[config.mk]
export PLATFORM = ihp-sg13g2
export DESIGN_NAME = mem_wb_stage_hs_flat
export DESIGN_NICKNAME = d
export VERILOG_FILES = /design/src/rtl/mips_pipe_pkg.sv /design/src/rtl/mem_wb_stage_hs_if.sv /design/src/rtl/pipe_payload_reg.sv /design/src/rtl/mem_wb_stage_hs.sv /design/src/flat_wrapper.sv
export SDC_FILE = /design/constraint.sdc
export NUM_CORES = 1
export LEC_CHECK = 0
export BUFFER_PORTS_ARGS = -buffer_cell sg13g2_buf_2
export CORE_ASPECT_RATIO = 1.75
export CORE_MARGIN = 22
export CORE_UTILIZATION = 50
export CTS_BUF_LIST = sg13g2_buf_8
export CTS_CLUSTER_SIZE = 8
export DETAILED_ROUTE_END_ITERATION = 16
export PLACE_DENSITY = 0.74
export SLEW_MARGIN = 20
export SYNTH_ARGS = -nofsm -noshare
export SYNTH_HDL_FRONTEND = slang
export SYNTH_SLANG_ARGS = --single-unit
[constraint.sdc]
create_clock -name clk -period 1.68 [get_ports clk]
set_clock_uncertainty 0.2 [all_clocks]
set_input_delay 0.084 -clock clk [delete_from_list [all_inputs] [get_ports clk]]
set_output_delay 0.084 -clock clk [all_outputs]
set_load 0.005 [all_outputs]
[src/rtl/mips_pipe_pkg.sv]
// Shared pipeline definitions: control-bundle bit positions, default widths
// and the MEM->WB stage state encoding.
package mips_pipe_pkg;

   localparam int CTRL_MEMTOREG = 0;
   localparam int CTRL_REGWRITE = 1;

   localparam int DEF_DATA_W = 32;
   localparam int DEF_REG_AW = 5;
   localparam int DEF_CTRL_W = 2;

   typedef enum logic [1:0] {
      ST_EMPTY,
      ST_ONE,
      ST_TWO
   } stage_state_e;

   // Number of held entries implied by a stage state.
   function automatic logic [1:0] state_occupancy(input stage_state_e s);
      case (s)
         ST_ONE:  return 2'd1;
         ST_TWO:  return 2'd2;
         default: return 2'd0;
      endcase
   endfunction

endpackage

[src/rtl/mem_wb_stage_hs_if.sv]
// Handshake bus of the MEM->WB stage: upstream valid/ready with payload,
// downstream valid/ready with the selected write-back result.
interface mem_wb_stage_hs_if
   import mips_pipe_pkg::*;
#(
   parameter int DATA_W = DEF_DATA_W,
   parameter int REG_AW = DEF_REG_AW,
   parameter int CTRL_W = DEF_CTRL_W
) ();

   logic              in_valid;
   logic              in_ready;
   logic [CTRL_W-1:0] in_ctrl;
   logic [DATA_W-1:0] in_rdata;
   logic [DATA_W-1:0] in_alu;
   logic [REG_AW-1:0] in_wreg;

   logic              out_valid;
   logic              out_ready;
   logic [CTRL_W-1:0] out_ctrl;
   logic [REG_AW-1:0] out_wreg;
   logic [DATA_W-1:0] out_wb_data;
   logic              out_regwe;

   modport slave (
      input  in_valid, in_ctrl, in_rdata, in_alu, in_wreg, out_ready,
      output in_ready, out_valid, out_ctrl, out_wreg, out_wb_data, out_regwe
   );

   modport master (
      output in_valid, in_ctrl, in_rdata, in_alu, in_wreg, out_ready,
      input  in_ready, out_valid, out_ctrl, out_wreg, out_wb_data, out_regwe
   );

endinterface

[src/rtl/pipe_payload_reg.sv]
// One MEM->WB payload slot (control, read data, ALU result, destination)
// with load enable and asynchronous clear.
module pipe_payload_reg
   import mips_pipe_pkg::*;
#(
   parameter int DATA_W = DEF_DATA_W,
   parameter int REG_AW = DEF_REG_AW,
   parameter int CTRL_W = DEF_CTRL_W
) (
   input  logic              clk,
   input  logic              rst_n,
   input  logic              i_load,
   input  logic [CTRL_W-1:0] i_ctrl,
   input  logic [DATA_W-1:0] i_rdata,
   input  logic [DATA_W-1:0] i_alu,
   input  logic [REG_AW-1:0] i_wreg,
   output logic [CTRL_W-1:0] o_ctrl,
   output logic [DATA_W-1:0] o_rdata,
   output logic [DATA_W-1:0] o_alu,
   output logic [REG_AW-1:0] o_wreg
);

   logic [CTRL_W-1:0] r_ctrl;
   logic [DATA_W-1:0] r_rdata;
   logic [DATA_W-1:0] r_alu;
   logic [REG_AW-1:0] r_wreg;

   always_ff @(posedge clk or negedge rst_n) begin
      if (!rst_n) begin
         r_ctrl  <= '0;
         r_rdata <= '0;
         r_alu   <= '0;
         r_wreg  <= '0;
      end else if (i_load) begin
         r_ctrl  <= i_ctrl;
         r_rdata <= i_rdata;
         r_alu   <= i_alu;
         r_wreg  <= i_wreg;
      end
   end

   assign o_ctrl  = r_ctrl;
   assign o_rdata = r_rdata;
   assign o_alu   = r_alu;
   assign o_wreg  = r_wreg;

endmodule

[src/rtl/mem_wb_stage_hs.sv]
// MEM->WB pipeline stage with valid/ready handshake, optional 2-entry skid
// buffer, synchronous flush and the MemtoReg write-back mux.
module mem_wb_stage_hs
   import mips_pipe_pkg::*;
#(
   parameter int DATA_W = DEF_DATA_W,
   parameter int REG_AW = DEF_REG_AW,
   parameter int CTRL_W = DEF_CTRL_W,
   parameter int SKID   = 1
) (
   input  logic               clk,
   input  logic               rst_n,
   input  logic               flush,
   mem_wb_stage_hs_if.slave   bus,
   output logic [1:0]         occupancy
);

   stage_state_e r_state;
   stage_state_e w_state_next;

   logic w_push;
   logic w_pop;
   logic w_out_valid;
   logic w_main_load;
   logic w_skid_load;
   logic w_main_from_skid;

   logic [CTRL_W-1:0] w_main_ctrl,  w_skid_ctrl,  w_src_ctrl;
   logic [DATA_W-1:0] w_main_rdata, w_skid_rdata, w_src_rdata;
   logic [DATA_W-1:0] w_main_alu,   w_skid_alu,   w_src_alu;
   logic [REG_AW-1:0] w_main_wreg,  w_skid_wreg,  w_src_wreg;

   assign w_out_valid = (r_state != ST_EMPTY);
   assign w_push      = bus.in_valid & bus.in_ready;
   assign w_pop       = w_out_valid & bus.out_ready;

   always_ff @(posedge clk or negedge rst_n) begin
      if (!rst_n) begin
         r_state <= ST_EMPTY;
      end else begin
         r_state <= w_state_next;
      end
   end

   // Without the skid slot a push in ONE always coincides with a pop,
   // because ready is only offered when the head is leaving.
   always_comb begin
      w_state_next     = r_state;
      w_main_load      = 1'b0;
      w_skid_load      = 1'b0;
      w_main_from_skid = 1'b0;
      case (r_state)
         ST_EMPTY: begin
            if (w_push) begin
               w_state_next = ST_ONE;
               w_main_load  = 1'b1;
            end
         end
         ST_ONE: begin
            if (w_push && w_pop) begin
               w_main_load  = 1'b1;
            end else if (w_push) begin
               w_state_next = ST_TWO;
               w_skid_load  = 1'b1;
            end else if (w_pop) begin
               w_state_next = ST_EMPTY;
            end
         end
         ST_TWO: begin
            if (w_pop) begin
               w_state_next     = ST_ONE;
               w_main_load      = 1'b1;
               w_main_from_skid = 1'b1;
            end
         end
         default: begin
            w_state_next = ST_EMPTY;
         end
      endcase
      // Flush drops every entry, including one being pushed; payloads keep old values.
      if (flush) begin
         w_state_next = ST_EMPTY;
         w_main_load  = 1'b0;
         w_skid_load  = 1'b0;
      end
   end

   assign w_src_ctrl  = w_main_from_skid ? w_skid_ctrl  : bus.in_ctrl;
   assign w_src_rdata = w_main_from_skid ? w_skid_rdata : bus.in_rdata;
   assign w_src_alu   = w_main_from_skid ? w_skid_alu   : bus.in_alu;
   assign w_src_wreg  = w_main_from_skid ? w_skid_wreg  : bus.in_wreg;

   pipe_payload_reg #(
      .DATA_W (DATA_W),
      .REG_AW (REG_AW),
      .CTRL_W (CTRL_W)
   ) u_main (
      .clk     (clk),
      .rst_n   (rst_n),
      .i_load  (w_main_load),
      .i_ctrl  (w_src_ctrl),
      .i_rdata (w_src_rdata),
      .i_alu   (w_src_alu),
      .i_wreg  (w_src_wreg),
      .o_ctrl  (w_main_ctrl),
      .o_rdata (w_main_rdata),
      .o_alu   (w_main_alu),
      .o_wreg  (w_main_wreg)
   );

   generate
      if (SKID != 0) begin : g_skid
         logic r_in_ready;

         pipe_payload_reg #(
            .DATA_W (DATA_W),
            .REG_AW (REG_AW),
            .CTRL_W (CTRL_W)
         ) u_skid (
            .clk     (clk),
            .rst_n   (rst_n),
            .i_load  (w_skid_load),
            .i_ctrl  (bus.in_ctrl),
            .i_rdata (bus.in_rdata),
            .i_alu   (bus.in_alu),
            .i_wreg  (bus.in_wreg),
            .o_ctrl  (w_skid_ctrl),
            .o_rdata (w_skid_rdata),
            .o_alu   (w_skid_alu),
            .o_wreg  (w_skid_wreg)
         );

         // Ready is a flop so the upstream never sees a path from out_ready.
         always_ff @(posedge clk or negedge rst_n) begin
            if (!rst_n) begin
               r_in_ready <= 1'b0;
            end else begin
               r_in_ready <= (w_state_next != ST_TWO);
            end
         end

         assign bus.in_ready = r_in_ready;
      end else begin : g_noskid
         logic r_rst_done;

         always_ff @(posedge clk or negedge rst_n) begin
            if (!rst_n) begin
               r_rst_done <= 1'b0;
            end else begin
               r_rst_done <= 1'b1;
            end
         end

         assign bus.in_ready = r_rst_done & (!w_out_valid | bus.out_ready);
         assign w_skid_ctrl  = '0;
         assign w_skid_rdata = '0;
         assign w_skid_alu   = '0;
         assign w_skid_wreg  = '0;
      end
   endgenerate

   assign bus.out_valid   = w_out_valid;
   assign bus.out_ctrl    = w_main_ctrl;
   assign bus.out_wreg    = w_main_wreg;
   assign bus.out_wb_data = w_main_ctrl[CTRL_MEMTOREG] ? w_main_rdata : w_main_alu;
   // $zero is hard-wired, so a write to register 0 is suppressed here.
   assign bus.out_regwe   = w_out_valid & w_main_ctrl[CTRL_REGWRITE] & (w_main_wreg != '0);
   assign occupancy       = state_occupancy(r_state);

endmodule

[src/flat_wrapper.sv]
// flat-port wrapper written by rule: the top's interface ports become plain ports
module mem_wb_stage_hs_flat import mips_pipe_pkg::*;
#(
   parameter int DATA_W = DEF_DATA_W,
   parameter int REG_AW = DEF_REG_AW,
   parameter int CTRL_W = DEF_CTRL_W,
   parameter int SKID   = 1
)
  (clk, rst_n, flush, occupancy, bus_in_valid, bus_in_ctrl, bus_in_rdata, bus_in_alu, bus_in_wreg, bus_out_ready, bus_in_ready, bus_out_valid, bus_out_ctrl, bus_out_wreg, bus_out_wb_data, bus_out_regwe);
  mem_wb_stage_hs_if #(.DATA_W(DATA_W), .REG_AW(REG_AW), .CTRL_W(CTRL_W)) bus_i ();
  input  logic clk;
  input  logic rst_n;
  input  logic flush;
  output logic [1:0] occupancy;
  input wire logic [$bits(bus_i.in_valid)-1:0] bus_in_valid;
  input wire logic [$bits(bus_i.in_ctrl)-1:0] bus_in_ctrl;
  input wire logic [$bits(bus_i.in_rdata)-1:0] bus_in_rdata;
  input wire logic [$bits(bus_i.in_alu)-1:0] bus_in_alu;
  input wire logic [$bits(bus_i.in_wreg)-1:0] bus_in_wreg;
  input wire logic [$bits(bus_i.out_ready)-1:0] bus_out_ready;
  output wire logic [$bits(bus_i.in_ready)-1:0] bus_in_ready;
  output wire logic [$bits(bus_i.out_valid)-1:0] bus_out_valid;
  output wire logic [$bits(bus_i.out_ctrl)-1:0] bus_out_ctrl;
  output wire logic [$bits(bus_i.out_wreg)-1:0] bus_out_wreg;
  output wire logic [$bits(bus_i.out_wb_data)-1:0] bus_out_wb_data;
  output wire logic [$bits(bus_i.out_regwe)-1:0] bus_out_regwe;
  assign bus_i.in_valid = bus_in_valid;
  assign bus_i.in_ctrl = bus_in_ctrl;
  assign bus_i.in_rdata = bus_in_rdata;
  assign bus_i.in_alu = bus_in_alu;
  assign bus_i.in_wreg = bus_in_wreg;
  assign bus_i.out_ready = bus_out_ready;
  assign bus_in_ready = bus_i.in_ready;
  assign bus_out_valid = bus_i.out_valid;
  assign bus_out_ctrl = bus_i.out_ctrl;
  assign bus_out_wreg = bus_i.out_wreg;
  assign bus_out_wb_data = bus_i.out_wb_data;
  assign bus_out_regwe = bus_i.out_regwe;
  mem_wb_stage_hs #(.DATA_W(DATA_W), .REG_AW(REG_AW), .CTRL_W(CTRL_W), .SKID(SKID)) u_core (.clk(clk), .rst_n(rst_n), .flush(flush), .bus(bus_i), .occupancy(occupancy));
endmodule
==> metrics, run 1 <==
outcome=complete, but fails checks; failing checks=negative hold slack, max-fanout violations; Port Buffer Count=119; I/O pin total=between 100 and 150; sequential area share after synthesis=0.577; leading post-synthesis cells by cell area=dfrbpq_1 58%, mux2_1 36%, buf_16 2.6%; FMAX=between 600 and 700 MHz; PwrDens=685 nW/um^2; Final nets=~810; FF-to-FF path depth=6; overall routed net length=between 20 and 25 mm; most frequent cells in the layout=246 x mux2_1, 145 x dfrbpq_1, 128 x buf_2; Iteration-0 DRC Markers=about 160; Flop pwr share=0.564; combinational power share=0.136; Min-Delay Path Class=in -> async; r2r endpoint=u_core.u_main.o_rdata[20]; Int Power=a little under 9 mW; fin. max-slew vios=0; Max-Cap Viols=0; share of layout cells above drive strength 1=0.241; cell count after synthesis=441; WP data required=around 1700 ps; element type at the critical path start=input pin; fin crit period=approximately 1600 ps; relative slew slack=0.894; Synth Area per Inst=between 20 and 30 um^2; vias per cell=~6.0; mapped cell area=approximately 12000 um^2; diode count=0; synthesis-stage register bit count=around 150; unrepaired setup endpoints after global routing=false; Clock Tree Root=buf_8; core area=approximately 24000 um^2; Worst Tran Pin Value=between 200 and 300 ps; fillers=approximately 1000; Via Count=roughly 4500; CTS tree=done; CTS Buf Count=between 40 and 50; CP endpoint kind=flop; cell taking the most area after synthesis=dfrbpq_1; Min Hold Slack=-6.38 ps; syn nets=around 520; WL/cell=around 32 um; CP max FO=8; placer congestion estimate=0.546; total track usage=0.0812; pins over their fanout limit=1; # rows=54; H-tree depth=5; Leak=~670 nW; Die H=~250 um; R2R Path Start=u_core.r_state[0]; post-placement cell area=~13000 um^2; initial core utilization=0.510; peak supply drop=between 10000 and 15000 uV; Clock Latency Late Sink=approximately 300 ps; switching part of the total=0.177; R2R setup slack=130 ps; Yosys top cell area share=0.577; grt ovf=0; clock buffer depth=3; most common cell after layout, fill and taps aside=mux2_1; TAP cells=0; global-route wire length before repair=between 30 and 40 mm; top_reg_cell synth=dfrbpq_1; Finished Cell Area=between 15000 and 20000 um^2; antenna-violating nets left=0; Crit Path Category=in -> reg; Die Wd=~160 um; setup TNS=0 ps; Yosys cell types=21; antenna violations before repair=0; Hold Fails Final Rpt=1; clock sinks=145; number of global-route vias before repair=5102; Yosys warning total=1; Psw=roughly 1.9 mW; Clk pwr share=0.301; clock slew at reported path FFs=20 ps; DRC Markers=0; area growth from synthesis to layout=28.7%; Pre-antenna DRT Iters=4; setup violators final=0; largest net degree at the start of global routing=17; Die ar.=about 41000 um^2; Post-DP HPWL=between 15 and 20 mm; Worst Path Arrival=~1500 ps; Tcrit/Tclk final=0.930; Final Power=10.8 mW
state kept, by name, summed over array words and instances (netlist names):
name and count:
u_core.g_skid.u_skid.o_wreg 5, u_core.g_skid.u_skid.o_alu 32, u_core.r_state 2, u_core.g_skid.u_skid.o_rdata 32, u_core.g_skid.u_skid.o_ctrl 2, u_core.u_main.o_wreg 5, u_core.u_main.o_ctrl 2, u_core.u_main.o_rdata 32
u_core.bus.in_ready 1, u_core.u_main.o_alu 32
critical path, cell delays in order:
cell	delay (ps)
dlygate4sd3_1	370
buf_2	110
nand3b_1	100
o21ai_1	90
o21ai_1	160
buf_2	180
buf_1	230
mux2_1	210
power by group through the flow:
stage               clock network, mW  logic (mW)  registers (mW)
finish                           3.26        1.47            6.12
CTS                              3.29        1.48            6.12
global route                     3.45        1.60            6.19
global placement                    0        1.33            6.11
detailed placement                  0        1.36            6.15
floorplan                           0       0.915            6.03
Yosys cell counts, types with 2 or more instances:
cell type and count:
mux2_1 246, dfrbpq_1 145, buf_1 11, buf_4 8, buf_16 7, inv_1 3
nand2_1 3, nor2_1 3, nor2b_1 2, o21ai_1 2
worst max path at each step:
stage	startpoint	endpoint	cells after the start
4_1_cts	u_core.r_state[0]	u_core.u_main.o_rdata[20]	6
3_3_place_gp	u_core.r_state[0]	u_core.u_main.o_alu[17]	6
3_5_place_dp	u_core.r_state[0]	u_core.u_main.o_rdata[20]	6
2_1_floorplan	u_core.r_state[0]	u_core.u_main.o_ctrl[0]	7
5_1_grt	u_core.r_state[0]	u_core.u_main.o_rdata[20]	6
6_report	bus_out_ready	u_core.u_main.o_rdata[20]	8
timing repair:
item	4_1_cts	5_1_grt
hold endpoints to repair	145	0
hold buffers	74	0
setup endpoints to repair	0	0
setup buffers	0	0
resized for setup	0	0
routing by layer:
layer | wire, um | vias to the layer above | GRT usage | share of wire
Metal5 | 0 | - | 0 | 0
Metal4 | 160 | 0 | 0 | 0.0067
Metal3 | 10100 | 35 | 0.123 | 0.43
Metal2 | 13500 | 2133 | 0.212 | 0.57
Metal1 | - | 2312 | - | -
layout make-up:
cell class                      instances  area (um^2)  share of cell area
Timing Repair Buffer                  266         2840               0.179
Clock buffer                           49         1160              0.0730
Clock inverter                         15         81.6             0.00516
Inverter                                3         16.3             0.00103
Multi-Input combinational cell        265         4640               0.293
Sequential cell                       145         7100               0.449
through the flow:
stage,util,cells,setup slack (ps)
4_1_cts,0.657,743,135
5_1_grt,0.657,743,7.93
6_report,0.657,743,118
3_5_place_dp,0.556,605,161
2_1_floorplan,-,441,408
3_3_place_gp,0.556,605,222
cell families (layout without fill, tap and decap cells):
family	Yosys count	count (layout)	synth area share
AOI/OAI and AO/OA	3	3	0.00221
DFF	145	145	0.577
and+or+nand+nor	16	16	0.0119
buffers and inverters	31	333	0.0457
muxes	246	246	0.363
No activity file was read; power rests on OpenSTA's default activity.
==> run 2, diff against run 1 <==
clock period = 1.6 ns   (was 1.68 ns; I/O delays follow)
==> metrics, run 2 (synthesis results as in run 1) <==
Pre-antenna DRT Iters=4 (unchanged); WL/cell=31.5 um (-1.4%); Final nets=808 (+0.25%); pins over their fanout limit=1 (unchanged); Critical Path, Cell by Cell=nor2b_1 -> nand4_1 -> buf_4 -> mux2_1 -> dlygate4sd3_1; setup TNS=0 ps (unchanged); Min-Delay Path Class=in -> reg; Leak=672 nW (-0.15%); Placed Cells=604 (-0.17%); outcome=complete, but fails checks; FMAX=roughly 650 MHz; CTS Buf Count=49 (unchanged); clock sinks=145 (unchanged); most frequent cells in the layout=246 x mux2_1, 145 x dfrbpq_1, 132 x buf_2; number of global-route vias before repair=5030 (-1.4%); relative slew slack=0.884 (-0.00963); Worst Tran Pin Value=290 ps (+24.1 ps); placer congestion estimate=0.546 (about the same); fin. max-slew vios=0 (unchanged); Port Buffer Count=119 (unchanged); peak supply drop=10900 uV (-11%); H-tree depth=5 (unchanged); WP data required=1580 ps (-80 ps); postcts setup bufs=0 (unchanged); switching part of the total=0.175 (-0.00169); Die H=252 um (unchanged); Metal3 WL post-DR=10.4 mm (+2.6%); area of the multi-input gates=4640 um^2 (unchanged); Iteration-0 DRC Markers=168 (+5.7%); Post-DP HPWL=17.2 mm (+0.38%); # rows=54 (unchanged); area growth from synthesis to layout=29.1%; Worst Path Arrival=1530 ps (about the same); vias per cell=5.95 (-1.3%); combinational power share=0.136 (about the same); Int Power=9.39 mW (+5.2%); element type at the critical path start=flop; antenna-violating nets left=0 (unchanged); Tcrit/Tclk final=0.966; global-route wire length before repair=36.0 mm (-2.9%); fillers=1027 (-1.3%); core area=24100 um^2 (unchanged); Metal2 WL=12.9 mm (-4.2%); PwrDens=717 nW/um^2 (+4.7%); Hold Fails Final Rpt=0 (-1); TAP cells=0 (unchanged); CP endpoint kind=flop; overall routed net length=23.5 mm (-1.2%); Clock Latency Late Sink=300 ps (about the same); diode count=0 (unchanged); I/O pin total=120 (unchanged); Finished Cell Area=15900 um^2 (+0.31%); unrepaired setup endpoints after global routing=false; Via Count=4433 (-1.0%); total track usage=0.0791 (-0.00212); Crit Path Category=reg -> reg; clock slew at reported path FFs=30 ps (about the same); initial core utilization=0.510 (unchanged); DRC Markers=0 (unchanged); slowest stage cell, crit path=dlygate4sd3_1; fin crit period=between 1500 and 2000 ps; grt ovf=0 (unchanged); clock buffer depth=3 (unchanged); failing checks=max-fanout violations; post-placement cell area=13400 um^2 (about the same); final std cells w/o fill=745 (+0.27%); Die Wd=163 um (unchanged); CP max stage delay=380 ps (about the same); Flop pwr share=0.563 (about the same); Psw=2.00 mW (+4.0%); register area=7100 um^2 (unchanged); R2R setup slack=50 ps (-80 ps); WL Metal4=184 um (+15%); antenna violations before repair=0 (unchanged); Clock Tree Root=buf_8; Max-Cap Viols=0 (unchanged); CTS tree=done; setup violators final=0 (unchanged); most common cell after layout, fill and taps aside=mux2_1; share of layout cells above drive strength 1=0.246 (+0.00472); largest net degree at the start of global routing=17 (unchanged); Die ar.=40900 um^2 (unchanged); CP max FO=7 (-1); Clk pwr share=0.301 (about the same)
[run 2: cell count changes in the layout (fill, tap and decap cells not counted), sizes merged]
cell,delta
buf,-1
dlygate4sd3,+3
[run 2: cell type report]
cell class,count,area share
Clock buffer,49,0.0728
Multi-Input combinational cell,265,0.292
Timing Repair Buffer,268,0.182
Sequential cell,145,0.447
Inverter,3,0.00103
Clock inverter,15,0.00514
[run 2: worst max-delay path: cells and delay by family, from the launching register on]
| kind | cells | cell delay [ps] |
|---|---|---|
| simple gates | 2 | 360 |
| flops | 1 | 210 |
| mux | 1 | 130 |
| buf+inv | 2 | 540 |
[run 2: final timing paths]
check,cells after the start,to,startpoint
setup / recovery,5,u_core.g_skid.u_skid.o_rdata[7],u_core.r_state[0]
hold / removal,4,u_core.g_skid.u_skid.o_alu[9],bus_in_valid
setup reg to reg,5,u_core.g_skid.u_skid.o_rdata[7],u_core.r_state[0]
hold reg to reg,1,u_core.u_main.o_alu[1],u_core.u_main.o_alu[1]
max in group asynchronous,4,u_core.u_main.o_alu[15],rst_n
min in group asynchronous,3,u_core.u_main.o_rdata[24],rst_n
[run 2: routing by layer]
metal | share of wire | up-vias | global-route usage
Metal5 | 0 | - | 0
Metal4 | 0.0078 | 0 | 0
Metal3 | 0.44 | 38 | 0.124
Metal1 | - | 2316 | -
Metal2 | 0.55 | 2079 | 0.201
[run 2: metrics by stage]
stage          setup WS [ps]   util  hold WS (ps)  power [mW]
2_1_floorplan            328      -         -64.1        7.29
3_3_place_gp             107  0.555          26.2        7.83
3_5_place_dp            60.3  0.555          31.1        7.88
4_1_cts                 56.2  0.659          2.07        11.5
5_1_grt                 9.05  0.659          17.8        11.8
6_report                54.7  0.659          26.4        11.4
[run 2: power groups by stage]
stage               Clock (mW)  Combinational, mW  Sequential [mW]
global placement             0               1.40             6.42
floorplan                    0              0.961             6.33
detailed placement           0               1.43             6.45
finish                    3.43               1.55             6.42
CTS                       3.46               1.57             6.42
global route              3.62               1.68             6.49
[run 2: repair_timing]
item / in CTS / in global routing
endpoints found under the hold margin: 148 / 0
resized for setup: 0 / 1
endpoints found under the setup margin: 0 / 7
hold buffers: 77 / 0
